**config.mk**
```make
export PLATFORM = asap7
export DESIGN_NAME = detection_sm_flat
export DESIGN_NICKNAME = d
export VERILOG_FILES = /design/src/rtl/detection_sm_pkg.sv /design/src/rtl/detection_sm_if.sv /design/src/rtl/detection_sm_window_stepper.sv /design/src/rtl/detection_sm.sv /design/src/flat_wrapper.sv
export SDC_FILE = /design/constraint.sdc
export NUM_CORES = 1
export LEC_CHECK = 0
export BUFFER_PORTS_ARGS = -buffer_cell BUFx3_ASAP7_75t_R
export CORE_MARGIN = 0.75
export CORE_UTILIZATION = 59
export CORNER = WC
export CTS_CLUSTER_DIAMETER = 30
export DETAILED_ROUTE_END_ITERATION = 7
export PLACE_DENSITY_LB_ADDON = 0.12
export SYNTH_ARGS = -nofsm -noshare
export SYNTH_HDL_FRONTEND = slang
export SYNTH_HIERARCHICAL = 1
export SYNTH_MINIMUM_KEEP_SIZE = 0
export SYNTH_SLANG_ARGS = --single-unit
```
**constraint.sdc**
```tcl
# times in ps, capacitances in fF
create_clock -name clk -period 1190 [get_ports clk]
set_clock_uncertainty 10 [all_clocks]
set_input_delay 238 -clock clk [delete_from_list [all_inputs] [get_ports clk]]
set_output_delay 238 -clock clk [all_outputs]
set_load 0.5 [all_outputs]
```
**src/rtl/detection_sm_pkg.sv**
```systemverilog
// Shared types and sizing for the detection_sm window-scan controller.
// Default frame geometry lives here so the grid size can be derived in one place.
package detect_pkg;

  typedef enum logic [2:0] {
    IDLE,
    RUN,
    WAIT,
    GAP,
    ADV
  } state_t;

  localparam int ADDR_W  = 15;
  localparam int COORD_W = 8;
  localparam int CNT_W   = 16;

  localparam int DEF_IMG_W = 160;
  localparam int DEF_IMG_H = 120;
  localparam int DEF_WIN   = 24;
  localparam int DEF_STEP  = 4;

  // Number of window positions along one axis.
  function automatic int grid_n(input int extent, input int win, input int step);
    return (extent - win) / step + 1;
  endfunction

  localparam int NX = grid_n(DEF_IMG_W, DEF_WIN, DEF_STEP);
  localparam int NY = grid_n(DEF_IMG_H, DEF_WIN, DEF_STEP);

endpackage

```
**src/rtl/detection_sm_if.sv**
```systemverilog
// Classifier handshake: the controller (master) presents a window and
// requests a run; the classifier (slave) answers with done and a result.
interface detection_sm_if;
  import detect_pkg::*;

  logic              detect_en;
  logic              detect_done;
  logic              detected_flag;
  logic [ADDR_W-1:0] win_base;

  modport master (
    output detect_en,
    output win_base,
    input  detect_done,
    input  detected_flag
  );

  modport slave (
    input  detect_en,
    input  win_base,
    output detect_done,
    output detected_flag
  );

endinterface

```
**src/rtl/detection_sm_window_stepper.sv**
```systemverilog
// Raster-order window position (x fastest) and the registered buffer address
// of the window's top-left pixel.
module window_stepper
  import detect_pkg::*;
#(
  parameter int IMG_W = DEF_IMG_W,
  parameter int IMG_H = DEF_IMG_H,
  parameter int WIN   = DEF_WIN,
  parameter int STEP  = DEF_STEP
) (
  input  logic               clk,
  input  logic               rst,
  input  logic               clear_i,
  input  logic               step_i,
  output logic [COORD_W-1:0] win_x_o,
  output logic [COORD_W-1:0] win_y_o,
  output logic [ADDR_W-1:0]  win_base_o,
  output logic               last_o
);

  localparam int XMAX = (grid_n(IMG_W, WIN, STEP) - 1) * STEP;
  localparam int YMAX = (grid_n(IMG_H, WIN, STEP) - 1) * STEP;

  logic [COORD_W-1:0] x_q, x_d;
  logic [COORD_W-1:0] y_q, y_d;
  logic [ADDR_W-1:0]  base_q, base_d;

  always_comb begin
    x_d = x_q;
    y_d = y_q;
    if (clear_i) begin
      x_d = '0;
      y_d = '0;
    end else if (step_i) begin
      if (x_q == COORD_W'(XMAX)) begin
        x_d = '0;
        y_d = y_q + COORD_W'(STEP);
      end else begin
        x_d = x_q + COORD_W'(STEP);
      end
    end
    // Full-width product, then truncated to the buffer address width.
    base_d = ADDR_W'(32'(y_d) * IMG_W + 32'(x_d));
  end

  always_ff @(posedge clk) begin
    if (rst) begin
      x_q    <= '0;
      y_q    <= '0;
      base_q <= '0;
    end else begin
      x_q    <= x_d;
      y_q    <= y_d;
      base_q <= base_d;
    end
  end

  assign win_x_o    = x_q;
  assign win_y_o    = y_q;
  assign win_base_o = base_q;
  assign last_o     = (x_q == COORD_W'(XMAX)) && (y_q == COORD_W'(YMAX));

endmodule

```
**src/rtl/detection_sm.sv**
```systemverilog
// Classifier initiator: scans a WIN x WIN window over each frame and reports hits.
// Optional watchdog on the WAIT state is enabled by defining DETECT_WDOG_EN.
module detection_sm
  import detect_pkg::*;
#(
  parameter int IMG_W   = DEF_IMG_W,
  parameter int IMG_H   = DEF_IMG_H,
  parameter int WIN     = DEF_WIN,
  parameter int STEP    = DEF_STEP,
  parameter int TIMEOUT = 4096
) (
  input  logic                  clk,
  input  logic                  rst,
  input  logic                  frame_start,
  detection_sm_if.master        cls,
  output logic                  hit_valid,
  output logic [COORD_W-1:0]    hit_x,
  output logic [COORD_W-1:0]    hit_y,
  output logic [CNT_W-1:0]      hit_count,
  output logic                  frame_done,
  output logic                  busy,
  output logic                  timeout_err
);

  state_t             state_q, state_d;
  logic               detect_en_q, detect_en_d;
  logic               hit_valid_q, hit_valid_d;
  logic [COORD_W-1:0] hit_x_q, hit_x_d, hit_y_q, hit_y_d;
  logic [CNT_W-1:0]   hit_count_q, hit_count_d;
  logic               frame_done_q, frame_done_d;
  logic               clear, step, last;
  logic [COORD_W-1:0] win_x, win_y;

`ifdef DETECT_WDOG_EN
  logic [CNT_W-1:0]   wdog_q, wdog_d;
  logic               timeout_q, timeout_d;
`endif

  window_stepper #(
    .IMG_W(IMG_W), .IMG_H(IMG_H), .WIN(WIN), .STEP(STEP)
  ) u_stepper (
    .clk        (clk),
    .rst        (rst),
    .clear_i    (clear),
    .step_i     (step),
    .win_x_o    (win_x),
    .win_y_o    (win_y),
    .win_base_o (cls.win_base),
    .last_o     (last)
  );

  always_comb begin
    state_d      = state_q;
    hit_valid_d  = 1'b0;
    hit_x_d      = hit_x_q;
    hit_y_d      = hit_y_q;
    hit_count_d  = hit_count_q;
    frame_done_d = 1'b0;
    clear        = 1'b0;
    step         = 1'b0;
`ifdef DETECT_WDOG_EN
    wdog_d       = '0;
    timeout_d    = timeout_q;
`endif
    unique case (state_q)
      IDLE: if (frame_start) begin
        hit_count_d = '0;
        clear       = 1'b1;
        state_d     = RUN;
      end
      RUN: state_d = WAIT;
      WAIT: begin
        if (cls.detect_done) begin
          state_d = GAP;
          if (cls.detected_flag) begin
            hit_valid_d = 1'b1;
            hit_x_d     = win_x;
            hit_y_d     = win_y;
            if (hit_count_q != '1) hit_count_d = hit_count_q + 1'b1;
          end
        end
`ifdef DETECT_WDOG_EN
        // Expiry counts as a negative window; GAP still waits for done low.
        else if (wdog_q == CNT_W'(TIMEOUT - 1)) begin
          timeout_d = 1'b1;
          state_d   = GAP;
        end else begin
          wdog_d = wdog_q + 1'b1;
        end
`endif
      end
      // Guarantees detect_en is low for at least one cycle between runs.
      GAP: if (!cls.detect_done) state_d = ADV;
      ADV: begin
        if (last) begin
          frame_done_d = 1'b1;
          state_d      = IDLE;
        end else begin
          step    = 1'b1;
          state_d = RUN;
        end
      end
      default: state_d = IDLE;
    endcase
    detect_en_d = (state_d == WAIT);
  end

  always_ff @(posedge clk) begin
    if (rst) begin
      state_q      <= IDLE;
      detect_en_q  <= 1'b0;
      hit_valid_q  <= 1'b0;
      hit_x_q      <= '0;
      hit_y_q      <= '0;
      hit_count_q  <= '0;
      frame_done_q <= 1'b0;
    end else begin
      state_q      <= state_d;
      detect_en_q  <= detect_en_d;
      hit_valid_q  <= hit_valid_d;
      hit_x_q      <= hit_x_d;
      hit_y_q      <= hit_y_d;
      hit_count_q  <= hit_count_d;
      frame_done_q <= frame_done_d;
    end
  end

`ifdef DETECT_WDOG_EN
  always_ff @(posedge clk) begin
    if (rst) begin
      wdog_q    <= '0;
      timeout_q <= 1'b0;
    end else begin
      wdog_q    <= wdog_d;
      timeout_q <= timeout_d;
    end
  end
  assign timeout_err = timeout_q;
`else
  // TIMEOUT is always positive, so this is a constant 0.
  assign timeout_err = (TIMEOUT < 0);
`endif

  assign cls.detect_en = detect_en_q;
  assign hit_valid     = hit_valid_q;
  assign hit_x         = hit_x_q;
  assign hit_y         = hit_y_q;
  assign hit_count     = hit_count_q;
  assign frame_done    = frame_done_q;
  assign busy          = (state_q != IDLE);

endmodule

```
**src/flat_wrapper.sv**
```systemverilog
// flat-port wrapper written by rule: the top's interface ports become plain ports
module detection_sm_flat import detect_pkg::*;
#(
  parameter int IMG_W   = DEF_IMG_W,
  parameter int IMG_H   = DEF_IMG_H,
  parameter int WIN     = DEF_WIN,
  parameter int STEP    = DEF_STEP,
  parameter int TIMEOUT = 4096
)
  (clk, rst, frame_start, hit_valid, hit_x, hit_y, hit_count, frame_done, busy, timeout_err, cls_detect_en, cls_win_base, cls_detect_done, cls_detected_flag);
  detection_sm_if cls_i ();
  input  logic clk;
  input  logic rst;
  input  logic frame_start;
  output logic hit_valid;
  output logic [COORD_W-1:0] hit_x;
  output logic [COORD_W-1:0] hit_y;
  output logic [CNT_W-1:0] hit_count;
  output logic frame_done;
  output logic busy;
  output logic timeout_err;
  output wire logic [$bits(cls_i.detect_en)-1:0] cls_detect_en;
  output wire logic [$bits(cls_i.win_base)-1:0] cls_win_base;
  input wire logic [$bits(cls_i.detect_done)-1:0] cls_detect_done;
  input wire logic [$bits(cls_i.detected_flag)-1:0] cls_detected_flag;
  assign cls_detect_en = cls_i.detect_en;
  assign cls_win_base = cls_i.win_base;
  assign cls_i.detect_done = cls_detect_done;
  assign cls_i.detected_flag = cls_detected_flag;
  detection_sm #(.IMG_W(IMG_W), .IMG_H(IMG_H), .WIN(WIN), .STEP(STEP), .TIMEOUT(TIMEOUT)) u_core (.clk(clk), .rst(rst), .frame_start(frame_start), .cls(cls_i), .hit_valid(hit_valid), .hit_x(hit_x), .hit_y(hit_y), .hit_count(hit_count), .frame_done(frame_done), .busy(busy), .timeout_err(timeout_err));
endmodule
```
Word level (Yosys, flattened, before mapping)
Index checks and enable logic that the tools add are counted.
- register bits: 69
- input bits: 5
- output and inout port bits: 52
- $add $sub $neg: 4
- $mul: 1
- equal/unequal tests: 12
- muxes and demuxes: 22
- bitwise gates (word level): 3
- reduce and logical (&&, ||, !) cells: 8
- operators by type and width (operator ; number):
    two-way mux 16 bit ; 4
    two-way mux 8 bit ; 6
    one-hot mux 16 bit (2 select lines) ; 1
    adder 16 x 1 -> 16 bit, second input constant ; 1
    adder 8 x 3 -> 8 bit, second input constant ; 2
    inequality test 16 bit, second input constant ; 1
    adder 15 x 8 -> 15 bit ; 1
    one-hot mux 3 bit (5 select lines) ; 1
    multiplier 8 x 3 -> 10 bit, second input constant ; 1
    == test 3 x 2 -> 1 bit, second input constant ; 3
    two-way mux 3 bit ; 3
    == test 8 x 7 -> 1 bit, second input constant ; 1
    == test 8 bit, second input constant ; 1
    two-way mux 1 bit ; 7
    inequality test 2 bit, second input constant ; 3
    AND reduction 5 bit ; 1
    == test 3 x 1 -> 1 bit, second input constant ; 1
    == test 3 bit, second input constant ; 1
    zero test 3 bit ; 1
    NOT 1 bit ; 3
    AND reduction 3 bit ; 1
    nonzero test 3 bit ; 1
    OR reduction 3 bit ; 1
    inequality test 2 x 1 -> 1 bit, second input constant ; 1
    3 further kinds ; 3

Logic depth before layout (Yosys ltp)
Gate-level depths: netlist (run 1).
- depth after elaboration: 8
- gate-level depth with buffers: 19
- depth with buffers taken out: 18

Cells and area by module
The synthesis (run 1) kept the hierarchy.
- modules (own cells, without submodules) (module ; times used ; cells each ; area an instance (sq um)):
    window_stepper ; 1 ; 258 ; 30.487
    detection_sm ; 1 ; 251 ; 29.189

Least setup slack after synthesis (run 1)
OpenSTA, ideal clock, no wires.
- path type: flip-flop to flip-flop
- from: register u_core.u_stepper.x_q[4] (netlist: u_core/u_stepper/win_x_o[4])
- to: register u_core.u_stepper.base_q[14] (netlist: u_core/u_stepper/win_base_o[14])
- library setup time: 29.9 ps
- data arrival time: 910.1 ps
- required time: 1150.1 ps
- setup slack: 240.0 ps
- cell stages (with the launch flop): 20
- clock period less this slack: 950.0 ps
- path through: DFFHQNx1 -> AND2x2 -> AND5x1 -> AND5x1 -> OR3x1 -> INVx1 -> BUFx2 -> INVx1 -> OR4x1 -> OR3x1 -> INVx1 -> OR3x1 -> OA21x2 -> OAI22x1 -> FAx1 -> OR2x2 -> AO221x1 -> AO21x2 -> OR4x1 -> AOI21x1
- cells in the longest elaborated chain, start to end: 8
- ends and longest elaborated chain (element ; line ; source):
    start: declaration ; detection_sm_window_stepper.sv:24 ; logic [COORD_W-1:0] x_q, x_d;
    start signal: assignment ; detection_sm_window_stepper.sv:48 ; x_q <= '0;
    start signal: assignment ; detection_sm_window_stepper.sv:52 ; x_q <= x_d;
    == test 8 bit * ; detection_sm_window_stepper.sv:61 ; assign last_o = (x_q == COORD_W'(XMAX)) && (y_q == COORD_W'(YMAX));
    logical AND 1 bit * ; detection_sm_window_stepper.sv:61 ;
    named net u_core.last ; detection_sm.sv:31 ; logic clear, step, last;
    two-way mux 1 bit * ; detection_sm.sv:95 ; if (last) begin
    two-way mux 1 bit * ; detection_sm.sv:65 ; unique case (state_q)
    named net u_core.step ; detection_sm.sv:31 ;
    two-way mux 8 bit ; detection_sm_window_stepper.sv:34 ; end else if (step_i) begin
    two-way mux 8 bit ; detection_sm_window_stepper.sv:31 ; if (clear_i) begin
    multiplier 8 x 3 -> 10 bit ; detection_sm_window_stepper.sv:43 ; base_d = ADDR_W'(32'(y_d) * IMG_W + 32'(x_d));
    adder 15 x 8 -> 15 bit * ; detection_sm_window_stepper.sv:43 ;
    end signal: assignment ; detection_sm_window_stepper.sv:54 ; base_q <= base_d;
    end: declaration ; detection_sm_window_stepper.sv:26 ; logic [ADDR_W-1:0] base_q, base_d;
Mark *: on every way through the listed nets, which the timed path passes. The rest lies on a longest branch.
A chain may end at the register's enable or synchronous reset.

Final worst setup path (run 1)
Ends and elaborated chain as after synthesis.

==> summary.md, run 1 <==
| Metric | Value |
|---|---|
| Hold path depth | 1 |
| Die H | 11.6 microns |
| Fin crit share | 0.863 |
| First-pass GRT wire length | around 1.8 mm |
| N_diodes | 0 |
| Max-Cap Viols | 0 |
| Yosys warns | 34 |
| Residual DRC | 0 |
| Vias in the first global route | between 3000 and 4000 |
| Crit-path max FO | 9 |
| Core footprint | 100 sq um |
| Worst-Margin Slew | 227 ps |
| Reg2Reg Depth | 18 |
| CTS tree | built |
| Initial core utilization | 0.595 |
| Synth top area share | 0.303 |
| Setup TNS after final layout | 0 ps |
| Final Hold Viols | 0 |
| Clock H-tree levels | 3 |
| Seq/Total Area, Yosys | 0.303 |
| Hold_ws | 81.9 ps |
| Routability cong. | 0.586 |
| Max Clk Rate | 974 MHz |
| Die Wd | ~12 microns |
| Syn Std Cell Area | 59.7 sq um |
| Initial drt markers | about 100 |
| CP Data Arrival Time | between 1000 and 1500 ps |
| CTS max path bufs | 2 |
| Ys flop type | DFFHQNx1 |
| Drt total wl | 1.12 mm |
| Num CTS Buffers | 9 |
| CTS sink count | 62 |
| CP top delay family | simple AND/OR/NAND/NOR gates |
| Worst path required time | about 1300 ps |
| Synth unique cells | 43 |
| Core Rows | 37 |
| Global-route usage over all layers | 0.104 |
| Max Slew Vio Count | 0 |
| CTS resizes | 0 |
| DP HPWL | 832 microns |
| Tightest Hold Check Type | reg2reg |
| Tmin final | between 1000 and 1500 ps |
| Critical Path Source | u_core/u_stepper/win_x_o[4] |
| Slowest CP cell | DFFHQNx1 |
| Status | complete, no violations |
| Synth Instances | roughly 510 |
| Worst VDD drop | 607 uV |
| DR vias/cell | 7.30 |
| Routed WL per cell | ~1.9 microns |
| Postcts setup bufs | 0 |
| I/O pin count | 57 |
| WP buf/inv | 3 |
| Drt first pass iters | 4 |
| Commonest non-fill, non-tap cells in the layout | INVx1 (70), DFFHQNx1 (62), BUFx3 (53) |
| Async SR Flop Fraction | 0 |
| Yosys reg bits | 62 |
| Gr ovfl total | 0 |
| Mapped Avg Cell Area | 0.117 sq um |
| Slowest stage delay, CP | 122 ps |
| Type of element launching the critical path | flop |
| Later-pin clock latency in the skew report | 95 ps |
| Clock root buffer | BUFx2 |
| Cell taking the most area after synthesis | DFFHQNx1 |
| CP Cell Sequence | AND2x2 -> AND5x1 -> AND5x1 -> OR3x1 -> INVx1 -> INVx1 -> OR4x1 -> OR3x1 -> INVx1 -> OR3x1 -> OA21x2 -> OAI22x1 -> FAx1 -> OR2x2 -> AO221x1 -> AO21x2 -> OR4x1 -> AOI21x1 |
| RSZ-0062 raised after global routing | false |
| IO buf count | 53 |
| Setup crit end kind | flop |
| Critical R2R Launch | u_core/u_stepper/win_x_o[4] |
| Worst-path clk slew | about 49 ps |
| Share of cells above drive strength 1 | 0.375 |
| WS Path Type | reg2reg |
| Die Area | 134 sq um |
| Via count | between 4000 and 5000 |
| Most common cell after layout, fill and taps aside | INVx1 |
| Largest net degree at the start of global routing | 31 |
| Pwr/cell area | 1540 nW/um^2 |
| # setup viols final | 0 |
| Cell count along the critical path | 18 |
| Antenna-violating nets left | 0 |
| HP Start | u_core/hit_count[11] |
| Hold buffers post-CTS | 0 |
| Lkg Pwr | around 940 nW |
| Ranking of synthesized cells by area | DFFHQNx1 (30%), BUFx2 (6.0%), INVx1 (5.1%) |
| Final-stage net count | 531 |
| Max-slew headroom | 0.292 |
| Layout overhead on the synthesized area | 8.50% |
## synth_stat cells (4+ instances only)
library cell	instances
AO31x2	4
OR2x2	24
OAI21x1	6
OA21x2	12
DFFHQNx1	62
BUFx2	49
AO221x1	7
AO21x1	19
NOR3x1	5
NAND2x1	23
XNOR2x2	11
NOR2x1	19
OA211x2	21
OR4x1	17
INVx1	70
INVx2	6
AND4x1	9
OR5x1	10
AND2x2	33
AOI21x1	11
AND5x1	8
OR3x1	29
AND3x1	18
## routing by layer
layer / GRT usage / routed length, microns / part of all wire / vias to the layer above
M2: 0.247 / 458 / 0.41 / 2349
M4: 0.0277 / 91 / 0.081 / 48
M3: 0.197 / 536 / 0.48 / 259
M7: 0 / 0 / 0 / -
M1: - / - / - / 1753
M6: 0 / 1 / 0.00089 / 0
M5: 0.0389 / 34 / 0.030 / 3
## final cells by class
type,instances,area [sq um]
Fill cell,575,35.6
Multi-Input combinational cell,316,34.1
Sequential cell,62,18.1
Timing Repair Buffer,54,4.71
Inverter,77,3.48
Tap cell,74,2.16
Clock buffer,16,1.97
Tie cell,5,0.219
## state kept, by name, summed over array words and instances, names as in the netlist
name,count
u_core/u_stepper/win_base_o,10
u_core/hit_count,16
u_core/frame_done,1
u_core/state_q,3
u_core/hit_y,8
u_core/hit_valid,1
u_core/u_stepper/win_x_o,6
u_core/cls.detect_en,1
u_core/hit_x,8
u_core/u_stepper/win_y_o,8
## worst reg2reg max path: stages (launching register included)
cell and delay [ps]:
DFFHQNx1 122, AND2x2 48, AND5x1 79, AND5x1 80, OR3x1 34, INVx1 39
INVx1 63, OR4x1 54, OR3x1 40, INVx1 15, OR3x1 67, OA21x2 41
OAI22x1 26, FAx1 42, OR2x2 56, AO221x1 63, AO21x2 51, OR4x1 57
AOI21x1 18
## power breakdown
part           total, mW  switching (mW)  internal [mW]  leakage, nW
Sequential        0.0500        0.000575         0.0493          157
Clock             0.0406          0.0174         0.0232         34.9
Combinational    0.00905         0.00459        0.00371          753
Total             0.0997          0.0226         0.0762          944
## metrics by stage
stage	setup slack (ps)	total power [mW]	util	cell area (sq um)	cells
3_5_place_dp	182	0.0612	0.626	62.8	588
5_1_grt	132	0.102	0.645	64.7	604
4_1_cts	170	0.100	0.645	64.7	604
3_3_place_gp	205	0.0612	0.626	62.8	588
2_1_floorplan	240	0.0602	-	59.8	512
6_report	163	0.0997	0.645	64.7	604
## worst paths after layout
path | to | slack (ps)
worst min-delay path | u_core/hit_count[11] | 82
worst max-delay path | u_core/u_stepper/win_base_o[14] | 163
worst min register to register | u_core/hit_count[11] | 82
worst max register to register | u_core/u_stepper/win_base_o[14] | 163
## logic make-up after synthesis
kind of cell,count (synthesis),share of synthesized area
AND/OR/NAND/NOR,197,0.311
buffers and inverters,129,0.124
adder cells (fa/ha/maj),3,0.00782
XOR/XNOR,15,0.0406
AO/OA/AOI/OAI,101,0.213
other,2,0.00147
flip-flops,62,0.303
Power figures use the tool's default switching activity.
==> run 2, diff against run 1 <==
--- a/config.mk
+++ b/config.mk
@@ -7,7 +7,7 @@
 export LEC_CHECK = 0
 export BUFFER_PORTS_ARGS = -buffer_cell BUFx3_ASAP7_75t_R
 export CORE_MARGIN = 0.75
-export CORE_UTILIZATION = 59
+export CORE_UTILIZATION = 25
 export CORNER = WC
 export CTS_CLUSTER_DIAMETER = 30
 export DETAILED_ROUTE_END_ITERATION = 7
==> constraint.sdc (replaced) <==
# times in ps, capacitances in fF
create_clock -name clk -period 1070 [get_ports clk]
set_clock_uncertainty 10 [all_clocks]
set_input_delay 214 -clock clk [delete_from_list [all_inputs] [get_ports clk]]
set_output_delay 214 -clock clk [all_outputs]
set_load 0.5 [all_outputs]
==> summary.md, run 2 (synthesis gave the netlist of run 1 again) <==
| Metric | Value |
|---|---|
| Final-stage net count | 536 |
| Drt first pass iters | 4 |
| Share of cells above drive strength 1 | 0.381 |
| Clock root buffer | BUFx4 |
| Num CTS Buffers | 9 |
| Fin crit share | 0.920 |
| RSZ-0062 raised after global routing | false |
| Drt total wl | 1.38 mm |
| Core footprint | roughly 240 sq um |
| CTS sink count | 62 |
| Via count | 4427 |
| I/O pin count | 57 |
| Status | complete, no violations |
| Placed Cells | 633 |
| Residual DRC | 0 |
| N_diodes | 0 |
| Reg power frac | 0.513 |
| Die H | 17.0 microns |
| Initial drt markers | 105 |
| P_sw | slightly below 0.03 mW |
| Tmin final | slightly below 1000 ps |
| Core Rows | 57 |
| CTS tree | built |
| Final Total Pwr | 0.109 mW |
| Max Clk Rate | 1020 MHz |
| Type of element launching the critical path | flop |
| CTS resizes | 0 |
| Routability cong. | 0.565 |
| Setup crit end kind | flop |
| Postcts setup bufs | 0 |
| Sw Share | 0.267 |
| Power share of the clock group | 0.394 |
| CP Data Arrival Time | ~1000 ps |
| Commonest non-fill, non-tap cells in the layout | INVx1 (70), DFFHQNx1 (62), BUFx3 (53) |
| Worst-Margin Slew | around 230 ps |
| IO buf count | 53 |
| Antenna-violating nets left | 0 |
| Vias in the first global route | 3901 |
| WS Path Type | reg2reg |
| Max-Cap Viols | 0 |
| Max Slew Vio Count | 0 |
| Crit-path max FO | 9 |
| Worst-path clk slew | between 30 and 40 ps |
| Worst VDD drop | about 670 uV |
| Die Area | about 290 sq um |
| Max-slew headroom | 0.273 |
| Largest net degree at the start of global routing | 27 |
| Worst path required time | ~1100 ps |
| Fraction of power consumed by combinational cells | 0.093 |
| Initial core utilization | 0.251 |
| CTS max path bufs | 2 |
| Final Hold Viols | 0 |
| Lkg Pwr | 948 nW |
| Most common cell after layout, fill and taps aside | INVx1 |
| Pwr/cell area | roughly 1600 nW/um^2 |
| Int Pwr | 0.0787 mW |
| DP HPWL | 1.03 mm |
| First-pass GRT wire length | 2.09 mm |
| Gr ovfl total | 0 |
| Die Wd | 17.0 microns |
| Post-Layout Cell Count | 649 |
| Global-route usage over all layers | 0.0587 |
| Hold buffers post-CTS | 0 |
| Routed WL per cell | roughly 2.1 microns |
| Clock H-tree levels | 3 |
| DR vias/cell | 6.82 |
| Tightest Hold Check Type | reg2reg |
| Later-pin clock latency in the skew report | about 95 ps |
| # setup viols final | 0 |
| Max FFs per register | 16 |
| Setup TNS after final layout | 0 ps |
| Layout overhead on the synthesized area | 11.1% |
| R2R Setup Slk | between 80 and 90 ps |
## run 2: cell count changes in the layout (fill, tap and decap cells not counted), sizes merged
cell | before | now
INV | 77 | 80
BUF | 70 | 71
CKINVDC | 0 | 1
## run 2: stage by stage
stage	setup slack [ps]	util	cell area, sq um	hold WS (ps)
4_1_cts	89.2	0.279	66.3	83.4
5_1_grt	47.8	0.279	66.3	89.4
6_report	85.6	0.279	66.3	81.7
2_1_floorplan	120	-	59.8	77.0
3_3_place_gp	115	0.271	64.3	83.8
3_5_place_dp	99.4	0.271	64.3	83.1
## run 2: power groups by stage
stage,sequential [mW],combinational (mW),clock (mW)
floorplan,0.0576,0.00925,0
global route,0.0557,0.0107,0.0459
CTS,0.0557,0.0102,0.0438
detailed placement,0.0580,0.0101,0
global placement,0.0580,0.0102,0
finish,0.0558,0.0101,0.0429
## run 2: worst paths after layout
check,startpoint,endpoint,depth (start not counted)
worst max-delay path,u_core/u_stepper/win_x_o[4],u_core/u_stepper/win_base_o[14],18
worst min-delay path,u_core/hit_count[11],u_core/hit_count[11],1
worst max register to register,u_core/u_stepper/win_x_o[4],u_core/u_stepper/win_base_o[14],18
worst min register to register,u_core/hit_count[11],u_core/hit_count[11],1
## run 2: critical path: stages, from the launching register on
cell      delay (ps)
DFFHQNx1         118
AND2x2            47
AND5x1            79
AND5x1            81
OR3x1             34
INVx1             40
INVx1             30
OR4x1             46
OR3x1             41
INVx1             15
OR3x1             65
OA21x2            40
OAI22x1           27
FAx1              40
OR2x2             55
AO221x1           62
AO21x2            51
OR4x1             57
AOI21x1           18
## run 2: routing by layer
| layer | global-route usage | wire length (microns) |
|---|---|---|
| M4 | 0.0182 | 90 |
| M5 | 0.0169 | 31 |
| M6 | 0 | 0 |
| M3 | 0.107 | 627 |
| M7 | 0 | 0 |
| M2 | 0.146 | 630 |
## run 2: layout make-up
type / count / area (sq um)
repair buffers: 59 / 5.07
multi-input cells: 316 / 34.1
clock buffers: 12 / 1.36
tie cells: 5 / 0.219
well taps: 114 / 3.32
inverters: 77 / 3.48
flip-flops and latches: 62 / 18.1
fillers: 1105 / 171
clock inverters: 4 / 0.642
==> run 3, diff against run 2 <==
--- a/config.mk
+++ b/config.mk
@@ -12,6 +12,7 @@
 export CTS_CLUSTER_DIAMETER = 30
 export DETAILED_ROUTE_END_ITERATION = 7
 export PLACE_DENSITY_LB_ADDON = 0.12
+export REMOVE_ABC_BUFFERS = 1
 export SYNTH_ARGS = -nofsm -noshare
 export SYNTH_HDL_FRONTEND = slang
 export SYNTH_HIERARCHICAL = 1
==> summary.md, run 3 (synthesis gave the netlist of run 1 again) <==
| Metric | Value |
|---|---|
| Status | complete, no violations |
| Fin crit share | 0.914 |
| I/O pin count | 57 |
| Num CTS Buffers | 9 |
| Setup TNS after final layout | 0 ps |
| Global-route usage over all layers | 0.0595 |
| Final Hold Viols | 0 |
| Residual DRC | 0 |
| Clock root buffer | BUFx4 |
| Placed Cells | 632 |
| Clock H-tree levels | 3 |
| Max-Cap Viols | 0 |
| # setup viols final | 0 |
| Hold buffers post-CTS | 0 |
| Vias in the first global route | 4062 |
| Initial core utilization | 0.251 |
| Max-slew headroom | 0.246 |
| CTS max path bufs | 2 |
| Routability cong. | 0.547 |
| Max Clk Rate | 1020 MHz |
| Post-Layout Cell Count | 648 |
| IO buf count | 53 |
| Core footprint | between 200 and 250 sq um |
| CTS sink count | 62 |
| Tightest Hold Check Type | reg2reg |
| WL M2 | 634 microns |
| CTS resizes | 0 |
| Max FFs per register | 16 |
| Worst-path clk slew | 39 ps |
| DR vias/cell | 6.65 |
| CP Data Arrival Time | 1038 ps |
| Postcts setup bufs | 0 |
| Share of cells above drive strength 1 | 0.380 |
| N_diodes | 0 |
| Gr ovfl total | 0 |
| Later-pin clock latency in the skew report | roughly 95 ps |
| M3 wire length | 630 microns |
| CTS tree | built |
| Worst-Margin Slew | 241 ps |
| Via count | 4307 |
| Hold_ws | 84.7 ps |
| Multi-input logic area | 34.1 sq um |
| Worst path required time | 1130 ps |
| Final-stage net count | 535 |
| Layout overhead on the synthesized area | 10.9% |
| Crit-path max FO | 9 |
| Drt total wl | 1.38 mm |
| Fill count | 1099 |
| Final Total Pwr | 0.112 mW |
| WS Path Type | reg2reg |
| Most common cell after layout, fill and taps aside | INVx1 |
| Commonest non-fill, non-tap cells in the layout | INVx1 (70), DFFHQNx1 (62), BUFx3 (53) |
| Fin util | 0.278 |
| RSZ-0062 raised after global routing | false |
| Drt first pass iters | 4 |
| Max Slew Vio Count | 0 |
| Pwr/cell area | 1690 nW/um^2 |
| Die Wd | 17.0 microns |
| Core Rows | 57 |
| Initial drt markers | 86 |
| Setup crit end kind | flop |
| Flip-flop and latch area | 18.1 sq um |
| Tmin final | just under 1000 ps |
| Die Area | approximately 290 sq um |
| Lkg Pwr | 950 nW |
| Type of element launching the critical path | flop |
| Routed WL per cell | 2.12 microns |
| M4 wire len | 70 microns |
| Largest net degree at the start of global routing | 27 |
| Antenna-violating nets left | 0 |
| Die H | 17.0 microns |
| First-pass GRT wire length | 2.13 mm |
| DP HPWL | 1.01 mm |
| Worst VDD drop | 444 uV |
[run 3: per-layer routing]
| layer | up-vias | GRT usage | share of wire |
|---|---|---|---|
| M1 | 1760 | - | - |
| M2 | 2352 | 0.143 | 0.46 |
| M3 | 153 | 0.112 | 0.46 |
| M4 | 42 | 0.0157 | 0.051 |
| M5 | 0 | 0.0212 | 0.029 |
| M6 | 0 | 0 | 0 |
| M7 | - | 0 | 0 |
[run 3: final cells by class]
cell class,instances,area share
clock buffer,11,0.0223
clock inverter,5,0.00705
inverter,77,0.0527
multi-input combinational,316,0.516
sequential,62,0.273
tap,114,0.0502
tie,5,0.00330
timing repair buffer,58,0.0756
[run 3: worst paths after layout]
check | slack, ps | end | startpoint | cells past startpoint
worst max-delay path | 92 | u_core/u_stepper/win_base_o[14] | u_core/u_stepper/win_x_o[4] | 18
worst min-delay path | 85 | u_core/hit_count[11] | u_core/hit_count[11] | 1
worst max register to register | 92 | u_core/u_stepper/win_base_o[14] | u_core/u_stepper/win_x_o[4] | 18
worst min register to register | 85 | u_core/hit_count[11] | u_core/hit_count[11] | 1
[run 3: critical path: stages (launching register included)]
cell	delay [ps]
DFFHQNx1	118
AND2x2	47
AND5x1	79
AND5x1	79
OR3x1	33
INVx1	39
INVx1	30
OR4x1	44
OR3x1	39
INVx1	14
OR3x1	66
OA21x2	40
OAI22x1	26
FAx1	42
OR2x2	55
AO221x1	62
AO21x2	51
OR4x1	57
AOI21x1	18
[run 3: power breakdown]
group | internal, mW | switching, mW
Clock | 0.0226 | 0.0234
Combinational | 0.00413 | 0.00528
Sequential | 0.0550 | 0.000639
[run 3: per-stage QoR]
step                      cell area [sq um]  setup WS (ps)
after floorplan                        55.9            126
after global routing                   66.2           51.8
after CTS                              66.2           89.6
after global placement                 64.2            114
after detailed placement               64.2           96.8
final                                  66.2           91.9
